Note: the PDK is modified. The flow below ran on ASAP7 with modified .lib files, in which the cells' delays, pin capacitances and power were randomly rescaled. The results are therefore not those of the original ASAP7. The other PDK files (.lef, .gds, wire RC) are unchanged.

`src/rtl/ni_inject.sv`:
```
`default_nettype none
// ni_inject: core-side network-interface transmitter for router local port 0.
// Builds head/body/tail flits, picks a VC round-robin and tracks per-VC credits.
module ni_inject #(
  parameter int NODE_W    = 5,
  parameter int DATA_W    = 32,
  parameter int VCH_N     = 2,
  parameter int VCH_W     = 1,
  parameter int BUF_DEPTH = 4,
  parameter int CRD_W     = 3,
  parameter int LEN_W     = 4
) (
  input  logic              clk,
  input  logic              rst_,
  input  logic [NODE_W-1:0] my_id,
  input  logic              req_valid,
  output logic              req_ready,
  input  logic [NODE_W-1:0] req_dst,
  input  logic [LEN_W-1:0]  req_len,
  input  logic              data_valid,
  output logic              data_ready,
  input  logic [DATA_W-1:0] data_in,
  output logic              flit_valid,
  output logic [1:0]        flit_type,
  output logic [DATA_W-1:0] flit_data,
  output logic [VCH_W-1:0]  flit_vch,
  input  logic              credit_valid,
  input  logic [VCH_W-1:0]  credit_vch,
  output logic              crd_err
);

  typedef enum logic [1:0] {IDLE = 2'd0, HEAD = 2'd1, BODY = 2'd2} state_t;

  localparam logic [CRD_W-1:0] CRD_FULL = CRD_W'(BUF_DEPTH);

  state_t                  state;
  logic [CRD_W-1:0]        crd [VCH_N];
  logic [VCH_W-1:0]        rr, vc, sel, idx;
  logic [NODE_W-1:0]       dst;
  logic [LEN_W-1:0]        len, rem;
  logic                    run;
  logic                    any_crd, vc_crd, found;
  logic                    send_head, send_body, send, accept;
  logic [VCH_N-1:0]        inc, dec, ovf;
  logic [DATA_W-1:0]       head_word;

  always_comb begin
    any_crd = 1'b0;
    sel     = rr;
    found   = 1'b0;
    idx     = rr;
    for (int i = 0; i < VCH_N; i++) begin
      idx = rr + VCH_W'(i);
      if (crd[i] != '0) any_crd = 1'b1;
      if (!found && crd[idx] != '0) begin
        sel   = idx;
        found = 1'b1;
      end
    end
  end

  always_comb begin
    head_word = '0;
    head_word[2*NODE_W-1:0] = {my_id, dst};
  end

  // run gates acceptance until the first clock edge after reset release
  assign vc_crd     = (crd[vc] != '0);
  assign req_ready  = run && (state == IDLE) && any_crd;
  assign data_ready = (state == BODY) && vc_crd;
  assign accept     = req_valid && req_ready;
  assign send_head  = (state == HEAD) && vc_crd;
  assign send_body  = data_ready && data_valid;
  assign send       = send_head || send_body;

  always_comb begin
    for (int v = 0; v < VCH_N; v++) begin
      dec[v] = send && (vc == VCH_W'(v));
      inc[v] = credit_valid && (credit_vch == VCH_W'(v));
      ovf[v] = inc[v] && !dec[v] && (crd[v] == CRD_FULL);
    end
  end

  always_ff @(posedge clk or negedge rst_) begin
    if (!rst_) begin
      for (int v = 0; v < VCH_N; v++) crd[v] <= CRD_FULL;
      crd_err <= 1'b0;
    end else begin
      for (int v = 0; v < VCH_N; v++) begin
        if (dec[v] && !inc[v])
          crd[v] <= crd[v] - 1'b1;
        else if (inc[v] && !dec[v] && crd[v] != CRD_FULL)
          crd[v] <= crd[v] + 1'b1;
      end
      if (|ovf) crd_err <= 1'b1;
    end
  end

  always_ff @(posedge clk or negedge rst_) begin
    if (!rst_) begin
      state      <= IDLE;
      rr         <= '0;
      vc         <= '0;
      dst        <= '0;
      len        <= '0;
      rem        <= '0;
      run        <= 1'b0;
      flit_valid <= 1'b0;
      flit_type  <= 2'b00;
      flit_data  <= '0;
      flit_vch   <= '0;
    end else begin
      run        <= 1'b1;
      flit_valid <= send;
      case (state)
        IDLE: begin
          if (accept) begin
            dst   <= req_dst;
            len   <= req_len;
            vc    <= sel;
            rr    <= sel + 1'b1;
            state <= HEAD;
          end
        end
        HEAD: begin
          if (send_head) begin
            flit_type <= (len == '0) ? 2'b11 : 2'b01;
            flit_data <= head_word;
            flit_vch  <= vc;
            rem       <= len;
            state     <= (len == '0) ? IDLE : BODY;
          end
        end
        BODY: begin
          if (send_body) begin
            flit_type <= (rem == LEN_W'(1)) ? 2'b10 : 2'b00;
            flit_data <= data_in;
            flit_vch  <= vc;
            rem       <= rem - 1'b1;
            if (rem == LEN_W'(1)) state <= IDLE;
          end
        end
        default: state <= IDLE;
      endcase
    end
  end

endmodule
`default_nettype wire

```
`config.mk`:
```
export PLATFORM = asap7
export DESIGN_NAME = ni_inject
export DESIGN_NICKNAME = d
export VERILOG_FILES = /design/src/rtl/ni_inject.sv
export SDC_FILE = /design/constraint.sdc
export NUM_CORES = 1
export LEC_CHECK = 0
export ABC_CLOCK_PERIOD_IN_PS = 385
export BC_NLDM_LIB_FILES = /design/modified/asap7sc7p5t_AO_RVT_FF_nldm_211120.lib /design/modified/asap7sc7p5t_INVBUF_RVT_FF_nldm_220122.lib /design/modified/asap7sc7p5t_OA_RVT_FF_nldm_211120.lib /design/modified/asap7sc7p5t_SIMPLE_RVT_FF_nldm_211120.lib /design/modified/asap7sc7p5t_SEQ_RVT_FF_nldm_220123.lib
export BUFFER_PORTS_ARGS = -buffer_cell BUFx2_ASAP7_75t_R
export CAP_MARGIN = 20
export CORE_UTILIZATION = 40
export CORNER = BC
export CTS_BUF_LIST = BUFx8_ASAP7_75t_R BUFx16f_ASAP7_75t_R
export DETAILED_ROUTE_END_ITERATION = 10
export PLACE_DENSITY_LB_ADDON = 0.05
export SLEW_MARGIN = 0
export SYNTH_ARGS = -nofsm -noshare
export SYNTH_HDL_FRONTEND = slang
export SYNTH_SLANG_ARGS = --single-unit
```
`constraint.sdc`:
```
# times in ps, capacitances in fF
create_clock -name clk -period 385 [get_ports clk]
set_clock_uncertainty 5 [all_clocks]
set_input_delay 19.25 -clock clk [delete_from_list [all_inputs] [get_ports clk]]
set_output_delay 19.25 -clock clk [all_outputs]
set_load 0.5 [all_outputs]
```
`asap7_excerpts/config.mk`:
```
# Excerpt of asap7/config.mk
# The design's config.mk overrides what is set with ?=.
export DONT_USE_CELLS          = *x1p*_ASAP7* *xp*_ASAP7*
export DONT_USE_CELLS          += SDF* ICG*
export IO_PLACER_H             ?= M4
export IO_PLACER_V             ?= M5
export MIN_ROUTING_LAYER       ?= M2
export MIN_CLK_ROUTING_LAYER   ?= M4
export MAX_ROUTING_LAYER       ?= M7
```
`asap7_excerpts/tech.lef`:
```
# Excerpt of asap7/lef/asap7_tech_1x_201209.lef
LAYER M1
  TYPE ROUTING ;
  DIRECTION VERTICAL ;
  PITCH 0.036 ;
  WIDTH 0.018 ;
END M1
LAYER M2
  TYPE ROUTING ;
  DIRECTION HORIZONTAL ;
  WIDTH 0.018 ;
  PITCH 0.045 0.036 ;
END M2
LAYER M3
  TYPE ROUTING ;
  DIRECTION VERTICAL ;
  PITCH 0.036 ;
  WIDTH 0.018 ;
END M3
LAYER M4
  TYPE ROUTING ;
  DIRECTION HORIZONTAL ;
  PITCH 0.048 ;
  WIDTH 0.024 ;
END M4
LAYER M5
  TYPE ROUTING ;
  DIRECTION VERTICAL ;
  PITCH 0.048 ;
  WIDTH 0.024 ;
END M5
LAYER M6
  TYPE ROUTING ;
  DIRECTION HORIZONTAL ;
  PITCH 0.064 ;
  WIDTH 0.032 ;
END M6
LAYER M7
  TYPE ROUTING ;
  DIRECTION VERTICAL ;
  PITCH 0.064 ;
  WIDTH 0.032 ;
  TYPE ROUTING ;
  DIRECTION VERTICAL ;
END M7
# Excerpt of asap7/lef/asap7sc7p5t_28_R_1x_220121a.lef
SITE asap7sc7p5t
  CLASS CORE ;
  SIZE 0.054 BY 0.270 ;
END asap7sc7p5t
```
`asap7_excerpts/setRC.tcl`:
```
# Excerpt of asap7/setRC.tcl
# Resistance in kohm and capacitance in fF, per um of wire. Final timing uses extracted values instead.
set_layer_rc -layer M2 -resistance 4.62311E-02 -capacitance 1.84542E-01
set_layer_rc -layer M3 -resistance 3.63251E-02 -capacitance 1.53955E-01
set_layer_rc -layer M4 -resistance 2.03083E-02 -capacitance 1.89434E-01
set_layer_rc -layer M5 -resistance 1.93005E-02 -capacitance 1.71593E-01
set_layer_rc -layer M6 -resistance 1.18619E-02 -capacitance 1.76146E-01
set_layer_rc -layer M7 -resistance 1.25311E-02 -capacitance 1.47030E-01
set_wire_rc -signal -resistance 3.23151E-02 -capacitance 1.73323E-01
set_wire_rc -clock -resistance 5.13971E-02 -capacitance 1.44549E-01
```
`asap7_excerpts/modified/cells.lib`:
```
/* modified .lib (not the original values) */
/* Excerpt of the modified library that the flow read. It holds, for a selection of cell families,
   the type with the most instances after synthesis of the first run. It also covers part of the
   worst setup path after synthesis of the first run. Some of that path's arcs have their delay
   table, with only the index points near the path's slews and loads. Of an arc's conditions, only
   those that set its delay on the path are kept. Further tables are examples, with their first few
   index points only. All files have the units and conditions of the first. Everything else is left
   out. */
/* /design/modified/asap7sc7p5t_AO_RVT_FF_nldm_211120.lib (modified) */
library (asap7sc7p5t_AO_RVT_FF_nldm_211120) {
  delay_model : table_lookup;
  capacitive_load_unit (1,ff);
  leakage_power_unit : "1pW";
  time_unit : "1ps";
  voltage_unit : "1V";
  nom_voltage : 0.77;
  lu_table_template (delay_template_7x7_x1) {
    variable_1 : input_net_transition;
    variable_2 : total_output_net_capacitance;
  }
  power_lut_template (power_template_7x7_x1) {
    variable_1 : input_transition_time;
    variable_2 : total_output_net_capacitance;
  }
  cell (AO21x1_ASAP7_75t_R) {
    area : 0.08748;
    leakage_power () {
      value : 59.0509;
    }
    pin (Y) {
      direction : output;
      function : "(A1 * A2) + (B)";
      timing () {
        related_pin : "B";
        timing_sense : positive_unate;
        timing_type : combinational;
        when : "(!A1 * A2)";
        cell_fall (delay_template_7x7_x1) {
          index_1 ("10, 20");
          index_2 ("0.72, 1.44");
          values ( \
            "26.8882, 30.5366", \
            "30.3761, 34.0608" \
          );
        }
      }
      internal_power () {
        related_pin : "B";
        when : "(!A1 * !A2)";
        rise_power (power_template_7x7_x1) {
          index_1 ("5, 10, 20");
          index_2 ("0.72, 1.44, 2.88");
          values ( \
            "0.102142, 0.106947, 0.111114", \
            "0.0972372, 0.101191, 0.105504", \
            "0.0943656, 0.0979498, 0.102505" \
          );
        }
      }
    }
    pin (A1) {
      direction : input;
      capacitance : 0.725409;
      rise_capacitance : 0.725409;
      fall_capacitance : 0.715568;
    }
    pin (A2) {
      direction : input;
      capacitance : 0.741982;
      rise_capacitance : 0.741982;
      fall_capacitance : 0.741781;
    }
    pin (B) {
      direction : input;
      capacitance : 0.742322;
      rise_capacitance : 0.733377;
      fall_capacitance : 0.742322;
    }
  }
}
/* /design/modified/asap7sc7p5t_INVBUF_RVT_FF_nldm_220122.lib (modified) */
library (asap7sc7p5t_INVBUF_RVT_FF_nldm_211120) {
  lu_table_template (delay_template_7x7_x1) {
    variable_1 : input_net_transition;
    variable_2 : total_output_net_capacitance;
  }
  cell (BUFx2_ASAP7_75t_R) {
    area : 0.0729;
    leakage_power () {
      value : 48.708;
    }
    pin (Y) {
      direction : output;
      function : "A";
    }
    pin (A) {
      direction : input;
      capacitance : 0.69245;
      rise_capacitance : 0.69245;
      fall_capacitance : 0.692047;
    }
  }
  cell (BUFx6f_ASAP7_75t_R) {
    area : 0.1458;
    pin (Y) {
      direction : output;
      function : "A";
      timing () {
        related_pin : "A";
        timing_sense : positive_unate;
        timing_type : combinational;
        cell_fall (delay_template_7x7_x1) {
          index_1 ("5, 10, 20, 40, 80");
          index_2 ("5.76, 11.52, 23.04");
          values ( \
            "23.2627, 28.059, 36.5673", \
            "26.2222, 31.0538, 39.5449", \
            "31.6482, 36.3912, 44.8777", \
            "39.5325, 44.4955, 53.165", \
            "50.6333, 55.9708, 64.9436" \
          );
        }
      }
    }
    pin (A) {
      direction : input;
      capacitance : 1.59979;
      rise_capacitance : 1.59979;
      fall_capacitance : 1.59554;
    }
  }
  cell (INVx1_ASAP7_75t_R) {
    area : 0.04374;
    leakage_power () {
      value : 16.9604;
    }
    pin (Y) {
      direction : output;
      function : "!A";
      timing () {
        related_pin : "A";
        timing_sense : negative_unate;
        timing_type : combinational;
        cell_rise (delay_template_7x7_x1) {
          index_1 ("5, 10");
          index_2 ("0.72, 1.44, 2.88");
          values ( \
            "9.78131, 13.5005, 20.7833", \
            "12.5648, 16.6676, 23.9176" \
          );
        }
      }
    }
    pin (A) {
      direction : input;
      capacitance : 0.69739;
      rise_capacitance : 0.697352;
      fall_capacitance : 0.69739;
    }
  }
}
/* /design/modified/asap7sc7p5t_OA_RVT_FF_nldm_211120.lib (modified) */
library (asap7sc7p5t_OA_RVT_FF_nldm_211120) {
  lu_table_template (delay_template_7x7_x1) {
    variable_1 : input_net_transition;
    variable_2 : total_output_net_capacitance;
  }
  cell (OA21x2_ASAP7_75t_R) {
    area : 0.10206;
    leakage_power () {
      value : 82.8751;
    }
    pin (Y) {
      direction : output;
      function : "(A1 * B) + (A2 * B)";
    }
    pin (A1) {
      direction : input;
      capacitance : 0.704927;
      rise_capacitance : 0.695537;
      fall_capacitance : 0.704927;
    }
    pin (A2) {
      direction : input;
      capacitance : 0.739279;
      rise_capacitance : 0.739279;
      fall_capacitance : 0.7392;
    }
    pin (B) {
      direction : input;
      capacitance : 0.725406;
      rise_capacitance : 0.725406;
      fall_capacitance : 0.717347;
    }
  }
  cell (OAI21x1_ASAP7_75t_R) {
    area : 0.11664;
    pin (Y) {
      direction : output;
      function : "(!A1 * !A2) + (!B)";
      timing () {
        related_pin : "B";
        timing_sense : negative_unate;
        timing_type : combinational;
        when : "(!A1 * A2)";
        cell_fall (delay_template_7x7_x1) {
          index_1 ("40, 80");
          index_2 ("2.88, 5.76");
          values ( \
            "31.3585, 43.4471", \
            "39.8687, 55.4894" \
          );
        }
      }
    }
    pin (A1) {
      direction : input;
      capacitance : 1.4127;
      rise_capacitance : 1.4127;
      fall_capacitance : 1.39641;
    }
    pin (A2) {
      direction : input;
      capacitance : 1.22997;
      rise_capacitance : 1.22848;
      fall_capacitance : 1.22997;
    }
    pin (B) {
      direction : input;
      capacitance : 1.57193;
      rise_capacitance : 1.57123;
      fall_capacitance : 1.57193;
    }
  }
}
/* /design/modified/asap7sc7p5t_SIMPLE_RVT_FF_nldm_211120.lib (modified) */
library (asap7sc7p5t_SIMPLE_RVT_FF_nldm_250407) {
  lu_table_template (delay_template_7x7) {
    variable_1 : input_net_transition;
    variable_2 : total_output_net_capacitance;
  }
  power_lut_template (power_template_7x7) {
    variable_1 : input_transition_time;
    variable_2 : total_output_net_capacitance;
  }
  cell (AND3x1_ASAP7_75t_R) {
    area : 0.08748;
    cell_leakage_power : 36.1101;
    leakage_power () {
      value : 36.1101;
    }
    pin (Y) {
      direction : output;
      function : "(A * B * C)";
      internal_power () {
        related_pin : "C";
        rise_power (power_template_7x7) {
          index_1 ("5, 10");
          index_2 ("0.72, 1.44, 2.88");
          values ( \
            "0.315049, 0.323604, 0.333929", \
            "0.305759, 0.314222, 0.324579" \
          );
        }
      }
    }
    pin (A) {
      direction : input;
      capacitance : 0.561857;
      rise_capacitance : 0.561083;
      fall_capacitance : 0.561857;
    }
    pin (B) {
      direction : input;
      capacitance : 0.526704;
      rise_capacitance : 0.526704;
      fall_capacitance : 0.517097;
    }
    pin (C) {
      direction : input;
      capacitance : 0.555059;
      rise_capacitance : 0.555059;
      fall_capacitance : 0.544791;
    }
  }
  cell (AND3x2_ASAP7_75t_R) {
    area : 0.10206;
    pin (Y) {
      direction : output;
      function : "(A * B * C)";
      timing () {
        related_pin : "A";
        timing_sense : positive_unate;
        timing_type : combinational;
        cell_fall (delay_template_7x7) {
          index_1 ("40, 80, 160");
          index_2 ("1.44, 2.88");
          values ( \
            "25.0279, 27.7556", \
            "31.6467, 34.5664", \
            "40.2987, 43.6106" \
          );
        }
      }
    }
    pin (A) {
      direction : input;
      capacitance : 0.562548;
      rise_capacitance : 0.561808;
      fall_capacitance : 0.562548;
    }
    pin (B) {
      direction : input;
      capacitance : 0.526608;
      rise_capacitance : 0.526608;
      fall_capacitance : 0.517161;
    }
    pin (C) {
      direction : input;
      capacitance : 0.555145;
      rise_capacitance : 0.555145;
      fall_capacitance : 0.544961;
    }
  }
  cell (NAND2x1_ASAP7_75t_R) {
    area : 0.08748;
    cell_leakage_power : 67.9112;
    leakage_power () {
      value : 67.9112;
    }
    pin (Y) {
      direction : output;
      function : "(!A) + (!B)";
      timing () {
        related_pin : "A";
        timing_sense : negative_unate;
        timing_type : combinational;
        cell_rise (delay_template_7x7) {
          index_1 ("5, 10, 20");
          index_2 ("0.72, 1.44");
          values ( \
            "7.75494, 9.7572", \
            "9.39398, 11.4082", \
            "12.2943, 14.6909" \
          );
        }
      }
    }
    pin (A) {
      direction : input;
      capacitance : 1.12214;
      rise_capacitance : 1.12214;
      fall_capacitance : 1.08712;
    }
    pin (B) {
      direction : input;
      capacitance : 1.12377;
      rise_capacitance : 1.1221;
      fall_capacitance : 1.12377;
    }
  }
  cell (NOR2x1_ASAP7_75t_R) {
    area : 0.08748;
    cell_leakage_power : 24.3126;
    leakage_power () {
      value : 24.3126;
    }
    pin (Y) {
      direction : output;
      function : "(!A * !B)";
      timing () {
        related_pin : "A";
        timing_sense : negative_unate;
        timing_type : combinational;
        cell_rise (delay_template_7x7) {
          index_1 ("5, 10, 20");
          index_2 ("0.72, 1.44");
          values ( \
            "8.03138, 10.2675", \
            "9.47399, 11.7814", \
            "11.3325, 14.0836" \
          );
        }
      }
    }
    pin (A) {
      direction : input;
      capacitance : 1.39448;
      rise_capacitance : 1.34752;
      fall_capacitance : 1.39448;
    }
    pin (B) {
      direction : input;
      capacitance : 1.41336;
      rise_capacitance : 1.41336;
      fall_capacitance : 1.41085;
    }
  }
  cell (OR3x1_ASAP7_75t_R) {
    area : 0.08748;
    cell_leakage_power : 56.0612;
    leakage_power () {
      value : 56.0612;
    }
    pin (Y) {
      direction : output;
      function : "(A) + (B) + (C)";
      timing () {
        related_pin : "A";
        timing_sense : positive_unate;
        timing_type : combinational;
        cell_rise (delay_template_7x7) {
          index_1 ("5, 10, 20");
          index_2 ("0.72, 1.44, 2.88");
          values ( \
            "11.7829, 14.238, 18.8396", \
            "13.4428, 15.901, 20.5115", \
            "15.71, 18.2036, 22.8772" \
          );
        }
      }
    }
    pin (A) {
      direction : input;
      capacitance : 0.823656;
      rise_capacitance : 0.823656;
      fall_capacitance : 0.822108;
    }
    pin (B) {
      direction : input;
      capacitance : 0.772616;
      rise_capacitance : 0.75784;
      fall_capacitance : 0.772616;
    }
    pin (C) {
      direction : input;
      capacitance : 0.814298;
      rise_capacitance : 0.797785;
      fall_capacitance : 0.814298;
    }
  }
  cell (TIEHIx1_ASAP7_75t_R) {
    area : 0.04374;
    cell_leakage_power : 0.423775;
    leakage_power () {
      value : 0.423775;
    }
    pin (H) {
      direction : output;
      function : "1";
    }
  }
  cell (XNOR2x2_ASAP7_75t_R) {
    area : 0.16038;
    cell_leakage_power : 129.667;
    leakage_power () {
      value : 129.667;
    }
    pin (Y) {
      direction : output;
      function : "(A * B) + (!A * !B)";
      timing () {
        related_pin : "A";
        timing_sense : non_unate;
        timing_type : combinational;
        cell_rise (delay_template_7x7) {
          index_1 ("5, 10, 20");
          index_2 ("1.44, 2.88");
          values ( \
            "27.1632, 30.1335", \
            "28.6768, 31.6542", \
            "31.3259, 34.2995" \
          );
        }
      }
    }
    pin (A) {
      direction : input;
      capacitance : 0.963194;
      rise_capacitance : 0.957489;
      fall_capacitance : 0.963194;
    }
    pin (B) {
      direction : input;
      capacitance : 0.902763;
      rise_capacitance : 0.902763;
      fall_capacitance : 0.817213;
    }
  }
}
/* /design/modified/asap7sc7p5t_SEQ_RVT_FF_nldm_220123.lib (modified) */
library (asap7sc7p5t_SEQ_RVT_FF_nldm_220123) {
  lu_table_template (delay_template_7x7) {
    variable_1 : input_net_transition;
    variable_2 : total_output_net_capacitance;
  }
  power_lut_template (passive_power_template_7x1) {
    variable_1 : input_transition_time;
  }
  cell (DFFASRHQNx1_ASAP7_75t_R) {
    area : 0.37908;
    leakage_power () {
      value : 106.776;
    }
    pin (QN) {
      direction : output;
      function : "IQN";
      timing () {
        related_pin : "CLK";
        timing_sense : non_unate;
        timing_type : rising_edge;
        cell_fall (delay_template_7x7) {
          index_1 ("5, 10");
          index_2 ("1.44, 2.88, 5.76");
          values ( \
            "51.3597, 59.3809, 71.6152", \
            "53.3119, 61.334, 73.5646" \
          );
        }
      }
    }
    pin (CLK) {
      direction : input;
      capacitance : 0.583656;
      rise_capacitance : 0.583656;
      fall_capacitance : 0.583431;
      internal_power () {
        when : "(!D * !RESETN * !SETN * !QN)";
        rise_power (passive_power_template_7x1) {
          index_1 ("5, 10, 20");
          values ( \
            "0.30105, 0.296694, 0.292475" \
          );
        }
      }
    }
    pin (D) {
      direction : input;
      capacitance : 0.723178;
      rise_capacitance : 0.723178;
      fall_capacitance : 0.719793;
    }
    pin (RESETN) {
      direction : input;
      capacitance : 0.931374;
      rise_capacitance : 0.931374;
      fall_capacitance : 0.928351;
    }
    pin (SETN) {
      direction : input;
      capacitance : 1.35077;
      rise_capacitance : 1.34805;
      fall_capacitance : 1.35077;
    }
    ff (IQN,IQNN) {
      clear : "!SETN";
      clocked_on : "CLK";
      next_state : "!D";
      preset : "!RESETN";
    }
  }
}
```
Results with the modified .lib:
# Word level (Yosys, flattened, before mapping)
# Cells that the tools add are included.
# W data, S select, Z words.
# totals
inputBits	52
elab_cells	116
reg_bits	61
out_inout_bits	39
# classes
mux	37
n_reduce_logical	39
eq_ne	11
n_addsub	7
magnitude_cmp	3
bitwise	5
# ops
operator	count
$mux W32	2
$pmux W32 S2	1
$mux W3	13
$logic_and A1 B1 Y1	19
$mux W2	9
$reduce_bool A3 Y1	5
$mux W4	2
$pmux W4 S2	1
$add A3 B1 Y3 const B	2
$eq A3 B3 Y1 const B	2
$ge A2 B2 Y1 const B	3
$mux W1	6
$ne A2 B2 Y1 const B	3
$ne A3 B3 Y1 const B	2
$not A1 Y2	3
$pmux W2 S3	1
$reduce_bool A2 Y1	3
$sub A3 B1 Y3 const B	2
$logic_not A1 Y1	5
$eq A4 B1 Y1 const B	1
$logic_not A4 Y1	1
$pmux W2 S2	1
$reduce_and A4 Y1	1
$sub A4 B1 Y4 const B	1
other kinds (11)	13

# Depth between registers and ports, before layout
# Gate-level depths: netlist of the first run.
# logic_depth
word_depth	14
mapped_depth	8
ltp_nobuf	6

# Worst setup path before layout of the first run
# Ideal clock, no wire load.
# synth_timing
path_type	reg2reg
from	register crd[0] in the netlist's numbering
to	register rem[0]
required_ps	359.3
arrival_ps	318.8
n_path_buf	3
path_stages_with_launch	9
synth_period_minus_slack_ps	344.4
path_slack_ps	40.6
setup_ps	20.7
cell_sequence	DFFASRHQNx1 -> AND3x2 -> BUFx6f -> AOI21x1 -> OAI21x1 -> BUFx6f -> BUFx6f -> AO21x1 -> AOI21x1
# synth_via
elab_chain_len	8
elab_cells_between_ends	10
cone_classes	eq/ne: 2; mux: 3; reduce/logical: 5
# synth_rtl
item	line_no	source
from (decl)	37	logic [CRD_W-1:0] crd [VCH_N];
from (signal, indexed assignment)	91	crd[v] <= crd[v] - 1'b1;
from (signal, indexed assignment)	93	crd[v] <= crd[v] + 1'b1;
$mux W3 (implied by the code) * (3 in a row)	68	assign vc_crd = (crd[vc] != '0);
$reduce_bool A3 Y1 *	68	
$logic_and A1 B1 Y1	70	assign data_ready = (state == BODY) && vc_crd;
$logic_and A1 B1 Y1	73	assign send_body = data_ready && data_valid;
$ne A2 B2 Y1 (no source line)	n/a	
$reduce_and A3 Y1 (no source line) *	n/a	
to (signal assigned)	130	rem <= len;
to (signal assigned)	139	rem <= rem - 1'b1;
to (decl)	40	logic [LEN_W-1:0] len, rem;
# Every way passes the cells marked *; elsewhere a longest branch is shown, timed or not. The select of a mux whose other input is x is not followed.
# A chain may end at the register's enable or synchronous reset.

# Final worst setup path of the first run
# layout_timing
from	register vc
to	register rem[3]
# layout_via
elab_chain_len	9
elab_cells_between_ends	11
cone_classes	eq/ne: 2; mux: 3; bitwise: 1; reduce/logical: 5
# layout_rtl
item	line_no	source
from (decl)	38	logic [VCH_W-1:0] rr, vc, sel, idx;
from (signal assigned)	120	vc <= sel;
$not A1 Y2 (implied by the code) *	68	
$mux W3 (implied by the code) * (3 in a row)	68	
$reduce_bool A3 Y1 *	68	
$logic_and A1 B1 Y1	70	
$logic_and A1 B1 Y1	73	
$ne A2 B2 Y1 (no source line)	n/a	
$reduce_and A3 Y1 (no source line) *	n/a	
# Marks and branches as above.

# The excerpt's cells in the synthesized netlist of the first run
# synth_cells_by_type
lib_cell	count	total_area_um2
DFFASRHQNx1	61	23.124
INVx1	53	2.318
AO21x1	42	3.674
AND3x1	37	3.237
NOR2x1	15	1.312
BUFx2	12	0.875
OA21x2	11	1.123
NAND2x1	10	0.875
XNOR2x2	6	0.962
OR3x1	6	0.525
BUFx6f	5	0.729
OAI21x1	4	0.467
AND3x2	1	0.102
TIEHIx1	1	0.044
other types (17)	52	5.774
all cells	316	45.140

# Cell delays on the worst setup path before layout of the first run
# Ideal clock, no wire load.
# synth_launch
path_type	reg2reg
launch_clock_arrival_ps	0.0
# synth_path_arcs
lib_cell	pins	edges	input_slew_ps	fanout	load_cap_fF	cell_delay_ps
DFFASRHQNx1	CLK to QN	rise to fall	0.0	7	5.35	67.9
AND3x2	A to Y	fall to fall	49.0	1	1.60	26.8
BUFx6f	A to Y	fall to fall	9.9	7	7.97	28.0
AOI21x1	A2 to Y	fall to rise	17.8	5	3.78	31.0
OAI21x1	B to Y	rise to fall	51.2	2	3.59	37.0
BUFx6f	A to Y	fall to fall	47.6	10	9.33	44.8
BUFx6f	A to Y	fall to fall	22.2	10	7.42	33.9
AO21x1	B to Y	fall to fall	17.7	1	1.28	32.4
AOI21x1	A2 to Y	fall to rise	17.5	1	0.72	16.9
# synth_capture
arrival_ps	318.8
required_ps	359.3
path_slack_ps	40.6

Results with the modified .lib:
==> metrics.cfg, run 1 <==
[outcome]
status = finished, final reports clean

[clock_tree]
clock_path_buffers = 2
cts_buffers = 9
clock-sinks = 61
cts_tree = done
cts_setup_buffers = 0
ctsHtreeMaxLevel = 3
root_buffer = BUFx8
insertion_delay_ps = 76
path_clk_slew_ps = 20

[hold_path]
hold_class = primary input to register
worstHoldPathCells = 4

[placement]
portBuffers = 90
dpl.hpwl_um = 655.7
globalplace.congestion = 0.5077

[floorplanning]
core_area_um2 = 111.5
io_pins = 91
die_area_um2 = 159.3
rows = 39
chipHeight_um = 12.62
start_util_pct = 40.50
fp.dieW_um = 12.62

[route]
routedWlPerCell_um = 1.540
drt-total-wl_um = 978
drc = 0
m3_length_um = 460
drt-pass1-iter-count = 3
antenna_left = 0
vias_per_cell = 5.887
dr_total_vias = 3738
drtIter0Drc = 71
routedLengthm2_um = 403
wl_m4_um = 65

[global_route]
first_global_vias = 3600
gr-total-overflow = 0
grt_pass1_wl_um = 1615
track_usage_pct = 7.675
grt_max_degree = 46

[final_layout]
final_nets = 605
n_fill_cell = 652
antenna_cells = 0
flow.area_growth_from_synthesis_pct = 42.05
drive_gt1_share_pct = 42.73

[pwr]
vdd_drop_max_mv = 7.485
p_leak_nw = 19.36
power_density_nw_per_um2 = 21090

[sta]
fmax_ghz = 2.711
fin_setup_tns_ps = 0
setup_viol = 0
slew_violations = 0
hold_violations = 0
finalCriticalPeriod_ps = 368.9
relSlewSlack_pct = 34.88
fin_hold_ws_ps = 10.52
fin_crit_sh_pct = 95.82
rsz0062_at_grt = false
worst_slew_pin_slew_ps = 208.4

[critical_path]
cp-start-kind = register
r2r_cells = 6
cp-end-kind = register
crit_fanout = 37
crit_required_ps = 439
cp.arrival_ps = 423
crit_type = register to register

[synth]
synth_fa_ha_area_share_pct = 0
ys_seq_elements = 61
synth_xor_area_share_pct = 2.132
yosysWarningCount = 1
ys_types = 31
syn_avg_cell_area_um2 = 0.1428
synthSimpleGateAreaFrac_pct = 17.44
synth_comb_area_leader = compound AO/OA/AOI/OAI gates
seq_area_frac_synth_pct = 51.23
syn-instance-count = 316
synth_area_um2 = 45.14
async_flop_share_pct = 100.0
synthFlopType = DFFASRHQNx1
synth_compound_area_share_pct = 19.61

[flow_run]
max-cap-violations = 0

## path summary, 6_finish.rpt
check,startpoint,endpoint,slack [ps]
worst max-delay path,vc,rem[3],16
worst min-delay path,data_valid,flit_type[0],11
worst max register to register,vc,rem[3],16
worst min register to register,flit_data[1],flit_data[1],52
max in group asynchronous,rst_,rem[1],227
min in group asynchronous,rst_,flit_data[5],20
## power by group
part	total [mW]	internal (mW)	switching [mW]	leakage [nW]
clock	0.246	0.148	0.0982	0.929
sequential	0.426	0.353	0.0727	3.88
combinational	0.681	0.359	0.323	14.6
## kinds of logic (layout without fill, tap and decap cells)
family | after synthesis | count (layout)
other | 1 | 62
flip-flops | 61 | 61
AND/OR/NAND/NOR | 88 | 88
buffers and inverters | 74 | 254
AO/OA/AOI/OAI | 86 | 86
XOR/XNOR | 6 | 6
## critical path: stages, from the launching register on
cell	delay, ps
DFFASRHQNx1	65
INVx1	37
AOI21x1	41
OAI21x1	35
BUFx4	90
AO21x1	53
AOI22x1	22
## registers in the layout, summed over array words and instances, names as in the netlist
signal	flops
state	2
rr	1
run	1
flit_vch	1
len	4
crd_err	1
flit_type	2
vc	1
dst	5
crd	6
flit_valid	1
flit_data	32
rem	4
## cells in the mapped netlist (2+ instances only)
cell type,n,area share [%]
AND3x1,37,7.2
INVx1,53,5.1
AO32x1,4,1.0
NAND2x1,10,1.9
AND2x2,11,2.1
BUFx3,2,0.39
AOI21x1,9,2.3
NOR2x1,15,2.9
OA21x2,11,2.5
AND4x1,5,1.1
XNOR2x2,6,2.1
BUFx6f,5,1.6
OR3x1,6,1.2
OAI21x1,4,1.0
AO22x1,2,0.58
OA211x2,9,2.3
DFFASRHQNx1,61,51
AO21x1,42,8.1
BUFx2,12,1.9
## layout make-up
class	instances	area [um2]	share of cell area (%)
Sequential cell	61	23.12	36.06
Tie cell	62	2.712	4.229
Clock inverter	5	0.2770	0.4320
Multi-Input combinational cell	180	17.74	27.67
Clock buffer	10	1.750	2.729
Tap cell	78	2.274	3.547
Inverter	54	2.391	3.729
Timing Repair Buffer	185	13.85	21.60
## routing by layer
layer,track usage (%),vias up,part of all wire [%]
M1,-,1455,-
M2,17.25,2029,41
M3,14.63,192,47
M4,2.319,62,6.6
M5,3.721,0,5.0
M6,0,0,0
M7,0,-,0
## timing repair
action                                 in CTS  in global routing
setup endpoints to repair                   0                  2
gates resized for setup                     0                  2
hold buffers                               83                  1
endpoints found under the hold margin      88                  1
## through the flow
step           setup WS (ps)  power (mW)  area, um2  std cells  util (%)
6_report               16.08       1.353      64.12        635     57.54
5_1_grt               0.6106       1.405      64.12        635     57.54
4_1_cts                9.554       1.360      63.98        634     57.40
3_5_place_dp           14.80       1.091      55.90        536     50.16
3_3_place_gp           18.20       1.090      55.90        536     50.16
2_1_floorplan          40.56      0.9503      47.81        377         -
## cell usage in the layout (no fill, tap or decap), drive strengths merged
cell,count
OA21,11
AO221,1
AOI211,1
OR4,1
DFFASRHQN,61
INV,59
NOR2,15
BUF,195
OAI22,1
NAND3,1
AND2,11
OR3,6
AOI22,1
AO21,42
OR2,1
AO22,3
XNOR2,6
OAI21,4
TIEHI,62
OA211,9
NAND2,10
AND3,38
AO32,4
AOI21,9
AND4,5
(Power assumes the default switching activity.)
==> run 2, diff against run 1 <==
Settings changed: CORE_UTILIZATION 40 to 41, TNS_END_PERCENT set to 50.
Results with the modified .lib:
==> run 2 against run 1 <==
Compared with the run above: critical path depth is 1 higher; final cell count stayed put; clock-buffer cell count is 3 higher; sequential share of layout area is 0.37 points lower; first-iteration DRC count is 52% lower; setup slack better by 5.1 ps; non-clock buffer count is 1 higher; maximum frequency is 1.4% higher; utilization is 3.1 points higher; total power is 5.3% higher; wire length is 0.72% lower; via count is 0.54% higher; largest power group unchanged.
==> metrics.cfg, run 2 (synthesis gave the netlist of run 1 again) <==
[floorplanning]
die_area_um2 = 156.1
rows = 38
io_pins = 91
start_util_pct = 42.21
fp.dieW_um = 12.49
chipHeight_um = 12.49
core_area_um2 = 106.9

[sta]
fin_crit_sh_pct = 94.51
setup_ws_ps = 21.13
relSlewSlack_pct = 59.57
hold_violations = 0
fin_hold_ws_ps = 10.25
rsz0062_at_grt = false
setup_viol = 0
fin_setup_tns_ps = 0
finalCriticalPeriod_ps = 363.9
fmax_ghz = 2.748
slew_violations = 0
worst_slew_pin_slew_ps = 129.4

[pwr]
comb_power_share_pct = 48.3
p_clk_share_pct = 21.7
switchingPower_mw = 0.5040
swShare_pct = 35.37
power_density_nw_per_um2 = 21990
p_leak_nw = 19.89
p_seq_share_pct = 30.0
power.internal_mw = 0.9209
finalPower_mw = 1.425
vdd_drop_max_mv = 6.932

[final_layout]
final_common_cell = BUFx2
final_cell_count_no_fill = 635
drive_gt1_share_pct = 43.29
largest-register = flit_data
post-route-util_pct = 60.59
finalInstanceArea_um2 = 64.79
flow.area_growth_from_synthesis_pct = 43.54
antenna_cells = 0
final_nets = 606
largest_reg_flops = 32
multi_input_area_um2 = 17.74
reg_top3 = flit_data x32, crd x6, dst x5
layout_common_cells = 174 x BUFx2, 62 x TIEHIx1, 61 x DFFASRHQNx1
n_fill_cell = 641
seq_area_um2 = 23.12

[route]
m3_length_um = 456
highest_layer = M5
drc = 0
dr_total_vias = 3758
drt-pass1-iter-count = 3
routedWlPerCell_um = 1.529
wl_m4_um = 106
drt-total-wl_um = 971
drtIter0Drc = 34
antenna_left = 0
routedLengthm2_um = 365
vias_per_cell = 5.918

[clock_tree]
cts_buffers = 9
clock-sinks = 61
path_clk_slew_ps = 21
cts_setup_buffers = 0
root_buffer = BUFx8
insertion_delay_ps = 76
clock_path_buffers = 2
cts_tree = done
ctsHtreeMaxLevel = 3

[hold_path]
hold_class = primary input to register
worstHoldPathCells = 4
min_to = flit_type[0]
hold_start = data_valid

[placement]
place_area_um2 = 55.90
pre_cts_ws_ps = 18.94
dp.cells = 534
globalplace.congestion = 0.5235
dpl.hpwl_um = 647
portBuffers = 90

[flow_run]
max-cap-violations = 0

[outcome]
status = finished, final reports clean

[critical_path]
reg2reg_slack_ps = 21
crit_fanout = 21
reg2reg_to = rem[2]
timing.rr.start = vc
crit_required_ps = 436
crit_type = register to register
cp.arrival_ps = 415
r2r_cells = 7
cp-start-kind = register
cp-end-kind = register

[global_route]
gr-total-overflow = 0
first_global_vias = 3552
grt_max_degree = 44
grt_pass1_wl_um = 1589
track_usage_pct = 7.869

run 2: cell count changes in the layout (fill, tap and decap cells not counted):
cell     previous run  this run
BUFx16f             0         1
BUFx2             173       174
BUFx4               1         0
BUFx6f              3         4
BUFx8              10        12
INVx1              56        54
INVx3               3         1
INVx4               0         2
run 2: worst max-delay path by stage:
stage / from / endpoint / cells past startpoint / slack [ps]
global route: vc / rem[2] / 7 / 7
detailed placement: vc / rem[2] / 7 / 19
finish: vc / rem[2] / 7 / 21
global placement: vc / rem[2] / 7 / 22
CTS: state[1] / data_ready / 5 / 10
floorplan: crd[0] / rem[0] / 8 / 41
run 2: layout make-up:
| class | count | share of cell area [%] |
|---|---|---|
| flip-flops and latches | 61 | 35.69 |
| well taps | 76 | 3.420 |
| tie cells | 62 | 4.185 |
| inverters | 54 | 3.713 |
| clock buffers | 13 | 3.735 |
| multi-input cells | 180 | 27.39 |
| clock inverters | 3 | 0.3150 |
| repair buffers | 186 | 21.56 |
run 2: repair_timing:
action / 4_1_cts / 5_1_grt
hold endpoints to repair: 64 / 1
endpoints found under the setup margin: 0 / 2
hold buffers: 84 / 1
gates resized for setup: 0 / 2
run 2: power groups by stage:
stage          Sequential (mW)  Clock [mW]  Combinational [mW]
6_report                 0.427       0.309               0.689
5_1_grt                  0.434       0.320               0.725
4_1_cts                  0.427       0.311               0.692
3_5_place_dp             0.433           0               0.659
3_3_place_gp             0.433           0               0.658
2_1_floorplan            0.430           0               0.520
run 2: critical path: stages (launching register included):
cell         delay (ps)
DFFASRHQNx1          67
INVx1                40
AOI21x1              41
OAI21x1              35
INVx4                45
BUFx6f               54
OA21x2               34
OAI22x1              18
run 2: metal layers:
metal	track usage [%]	up-vias
M5	2.815	0
M6	0	0
M7	0	-
M4	2.827	53
M2	17.98	2007
M3	15.16	240
M1	-	1458
==> run 3, diff against run 2 <==
Settings changed: CORE_UTILIZATION 41 to 54.
Results with the modified .lib:
==> run 3 against run 2 <==
Compared with the run above: register-to-register slack got worse by 6 ps; critical path depth decreased by 2; sequential share of layout area increased by 0.30 points; non-clock buffer count is 1 lower; combinational power is 0.9% lower; clock-buffer cell count is the same; die area fell by 20%; clock power hardly changed; largest power group unchanged.
==> metrics.cfg, run 3 (synthesis gave the netlist of run 1 again) <==
[global_route]
grt_pass1_wl_um = 1692
grt_max_degree = 44
track_usage_pct = 10.63
first_global_vias = 3762
gr-total-overflow = 0

[critical_path]
crit_required_ps = 361
crit_buf_inv = 3
cpMostUsedCell = AND2x2
crit_path_cell_trace = INVx1 -> BUFx3 -> AND2x2 -> AND2x2 -> BUFx2
crit_slowest_cell = AND2x2
reg2reg_slack_ps = 15
cp.arrival_ps = 346
reg2reg_to = flit_data[26]
startpoint = state[1]
cp-start-kind = register
cp-end-kind = primary output
crit_fanout = 37
r2r_cells = 7
setup.worst_path.end = data_ready
path_depth = 5
timing.rr.start = crd[1]
critPathMaxStageDelay_ps = 64
crit_family = simple AND/OR/NAND/NOR gates
crit_type = register to primary output

[route]
wl_m4_um = 120
drc = 0
antenna_left = 0
drtIter0Drc = 97
dr_total_vias = 3825
vias_per_cell = 6.130
drt-total-wl_um = 1014
m3_length_um = 509
routedLengthm2_um = 332
drt-pass1-iter-count = 2
routedWlPerCell_um = 1.625

[sta]
worst_slew_pin_slew_ps = 204.7
setup_viol = 0
rsz0062_at_grt = false
hold_violations = 0
fin_crit_sh_pct = 96.07
relSlewSlack_pct = 36.02
fmax_ghz = 2.704
fin_setup_tns_ps = 0
finalCriticalPeriod_ps = 369.9
slew_violations = 0
fin_hold_ws_ps = 11.97

[clock_tree]
root_buffer = BUFx8
clock_path_buffers = 2
insertion_delay_ps = 76
path_clk_slew_ps = 21
cts_buffers = 9
ctsHtreeMaxLevel = 3
clock-sinks = 61
cts_tree = done

[floorplanning]
die_area_um2 = 124.1
core_area_um2 = 80.83
start_util_pct = 55.84
fp.dieW_um = 11.14
chipHeight_um = 11.14
io_pins = 91
rows = 33

[final_layout]
antenna_cells = 0
flow.area_growth_from_synthesis_pct = 42.34
layout_common_cells = 174 x BUFx2, 62 x TIEHIx1, 61 x DFFASRHQNx1
reg_top3 = flit_data x32, crd x6, dst x5
finalInstanceArea_um2 = 64.25
final_nets = 605
drive_gt1_share_pct = 43.19
largest_reg_flops = 32
final_common_cell = BUFx2
post-route-util_pct = 79.49
largest-register = flit_data

[pwr]
p_seq_share_pct = 30.2
power_density_nw_per_um2 = 22110
switchingPower_mw = 0.5066
p_clk_share_pct = 21.8
power.internal_mw = 0.9141
swShare_pct = 35.66
comb_power_share_pct = 48.1
p_leak_nw = 19.64
vdd_drop_max_mv = 7.837

[placement]
globalplace.congestion = 0.5366
place_area_um2 = 55.40
portBuffers = 90
dpl.hpwl_um = 643.7

[flow_run]
max-cap-violations = 0

[hold_path]
hold_class = primary input to asynchronous set/reset pin

[outcome]
status = finished, final reports clean

run 3: cell count changes in the layout (fill, tap and decap cells not counted):
cell | before | now
BUFx4f | 0 | 1
INVx3 | 1 | 2
INVx4 | 2 | 1
AND2x2 | 10 | 11
BUFx6f | 4 | 2
AND2x4 | 1 | 0
run 3: per-stage QoR:
stage	setup WS (ps)	total power [mW]	cells
after global routing	4.640	1.468	624
after detailed placement	13.29	1.086	523
after floorplan	40.56	0.9503	377
after CTS	9.820	1.420	624
after global placement	21.22	1.080	523
final	15.14	1.421	624
run 3: metal layers:
layer	part of all wire (%)	GRT usage [%]	vias to the layer above
M3	50	22.52	280
M5	5.0	4.512	0
M7	0	0	-
M6	0	0	0
M4	12	2.939	61
M2	33	21.93	2028
M1	-	-	1456
run 3: power groups by stage:
stage / clock (mW) / combinational, mW / sequential, mW
6_report: 0.309 / 0.683 / 0.428
5_1_grt: 0.319 / 0.714 / 0.435
4_1_cts: 0.311 / 0.681 / 0.428
3_5_place_dp: 0 / 0.651 / 0.434
3_3_place_gp: 0 / 0.647 / 0.433
2_1_floorplan: 0 / 0.520 / 0.430
run 3: layout make-up:
type	instances	area, um2
clock buffers	13	2.420
clock inverters	3	0.2041
fillers	385	16.58
inverters	54	2.391
multi-input cells	180	17.69
flip-flops and latches	61	23.12
well taps	66	1.925
tie cells	62	2.712
repair buffers	185	13.79
run 3: worst register-to-register path, stage delays in order (launching register included):
cell	delay, ps
DFFASRHQNx1	69
AND3x2	38
AOI21x1	38
OAI21x1	38
INVx3	56
BUFx6f	57
AND3x1	27
AO21x1	24
run 3: repair_timing:
item                                    4_1_cts  5_1_grt
setup buffers                                 0        0
resized for setup                             0        2
endpoints found under the setup margin        0        2
endpoints found under the hold margin        89        0
hold buffers                                 85        0
run 3: worst min path at each step:
stage | start | to | slack, ps | cells past startpoint
detailed placement | req_len[1] | len[1] | 47 | 2
global placement | req_len[1] | len[1] | 47 | 2
finish | rst_ | crd[4] | 12 | 3
CTS | req_len[1] | len[1] | 9 | 4
global route | req_len[2] | len[2] | 11 | 4
floorplan | rst_ | crd[2] | -19 | 0
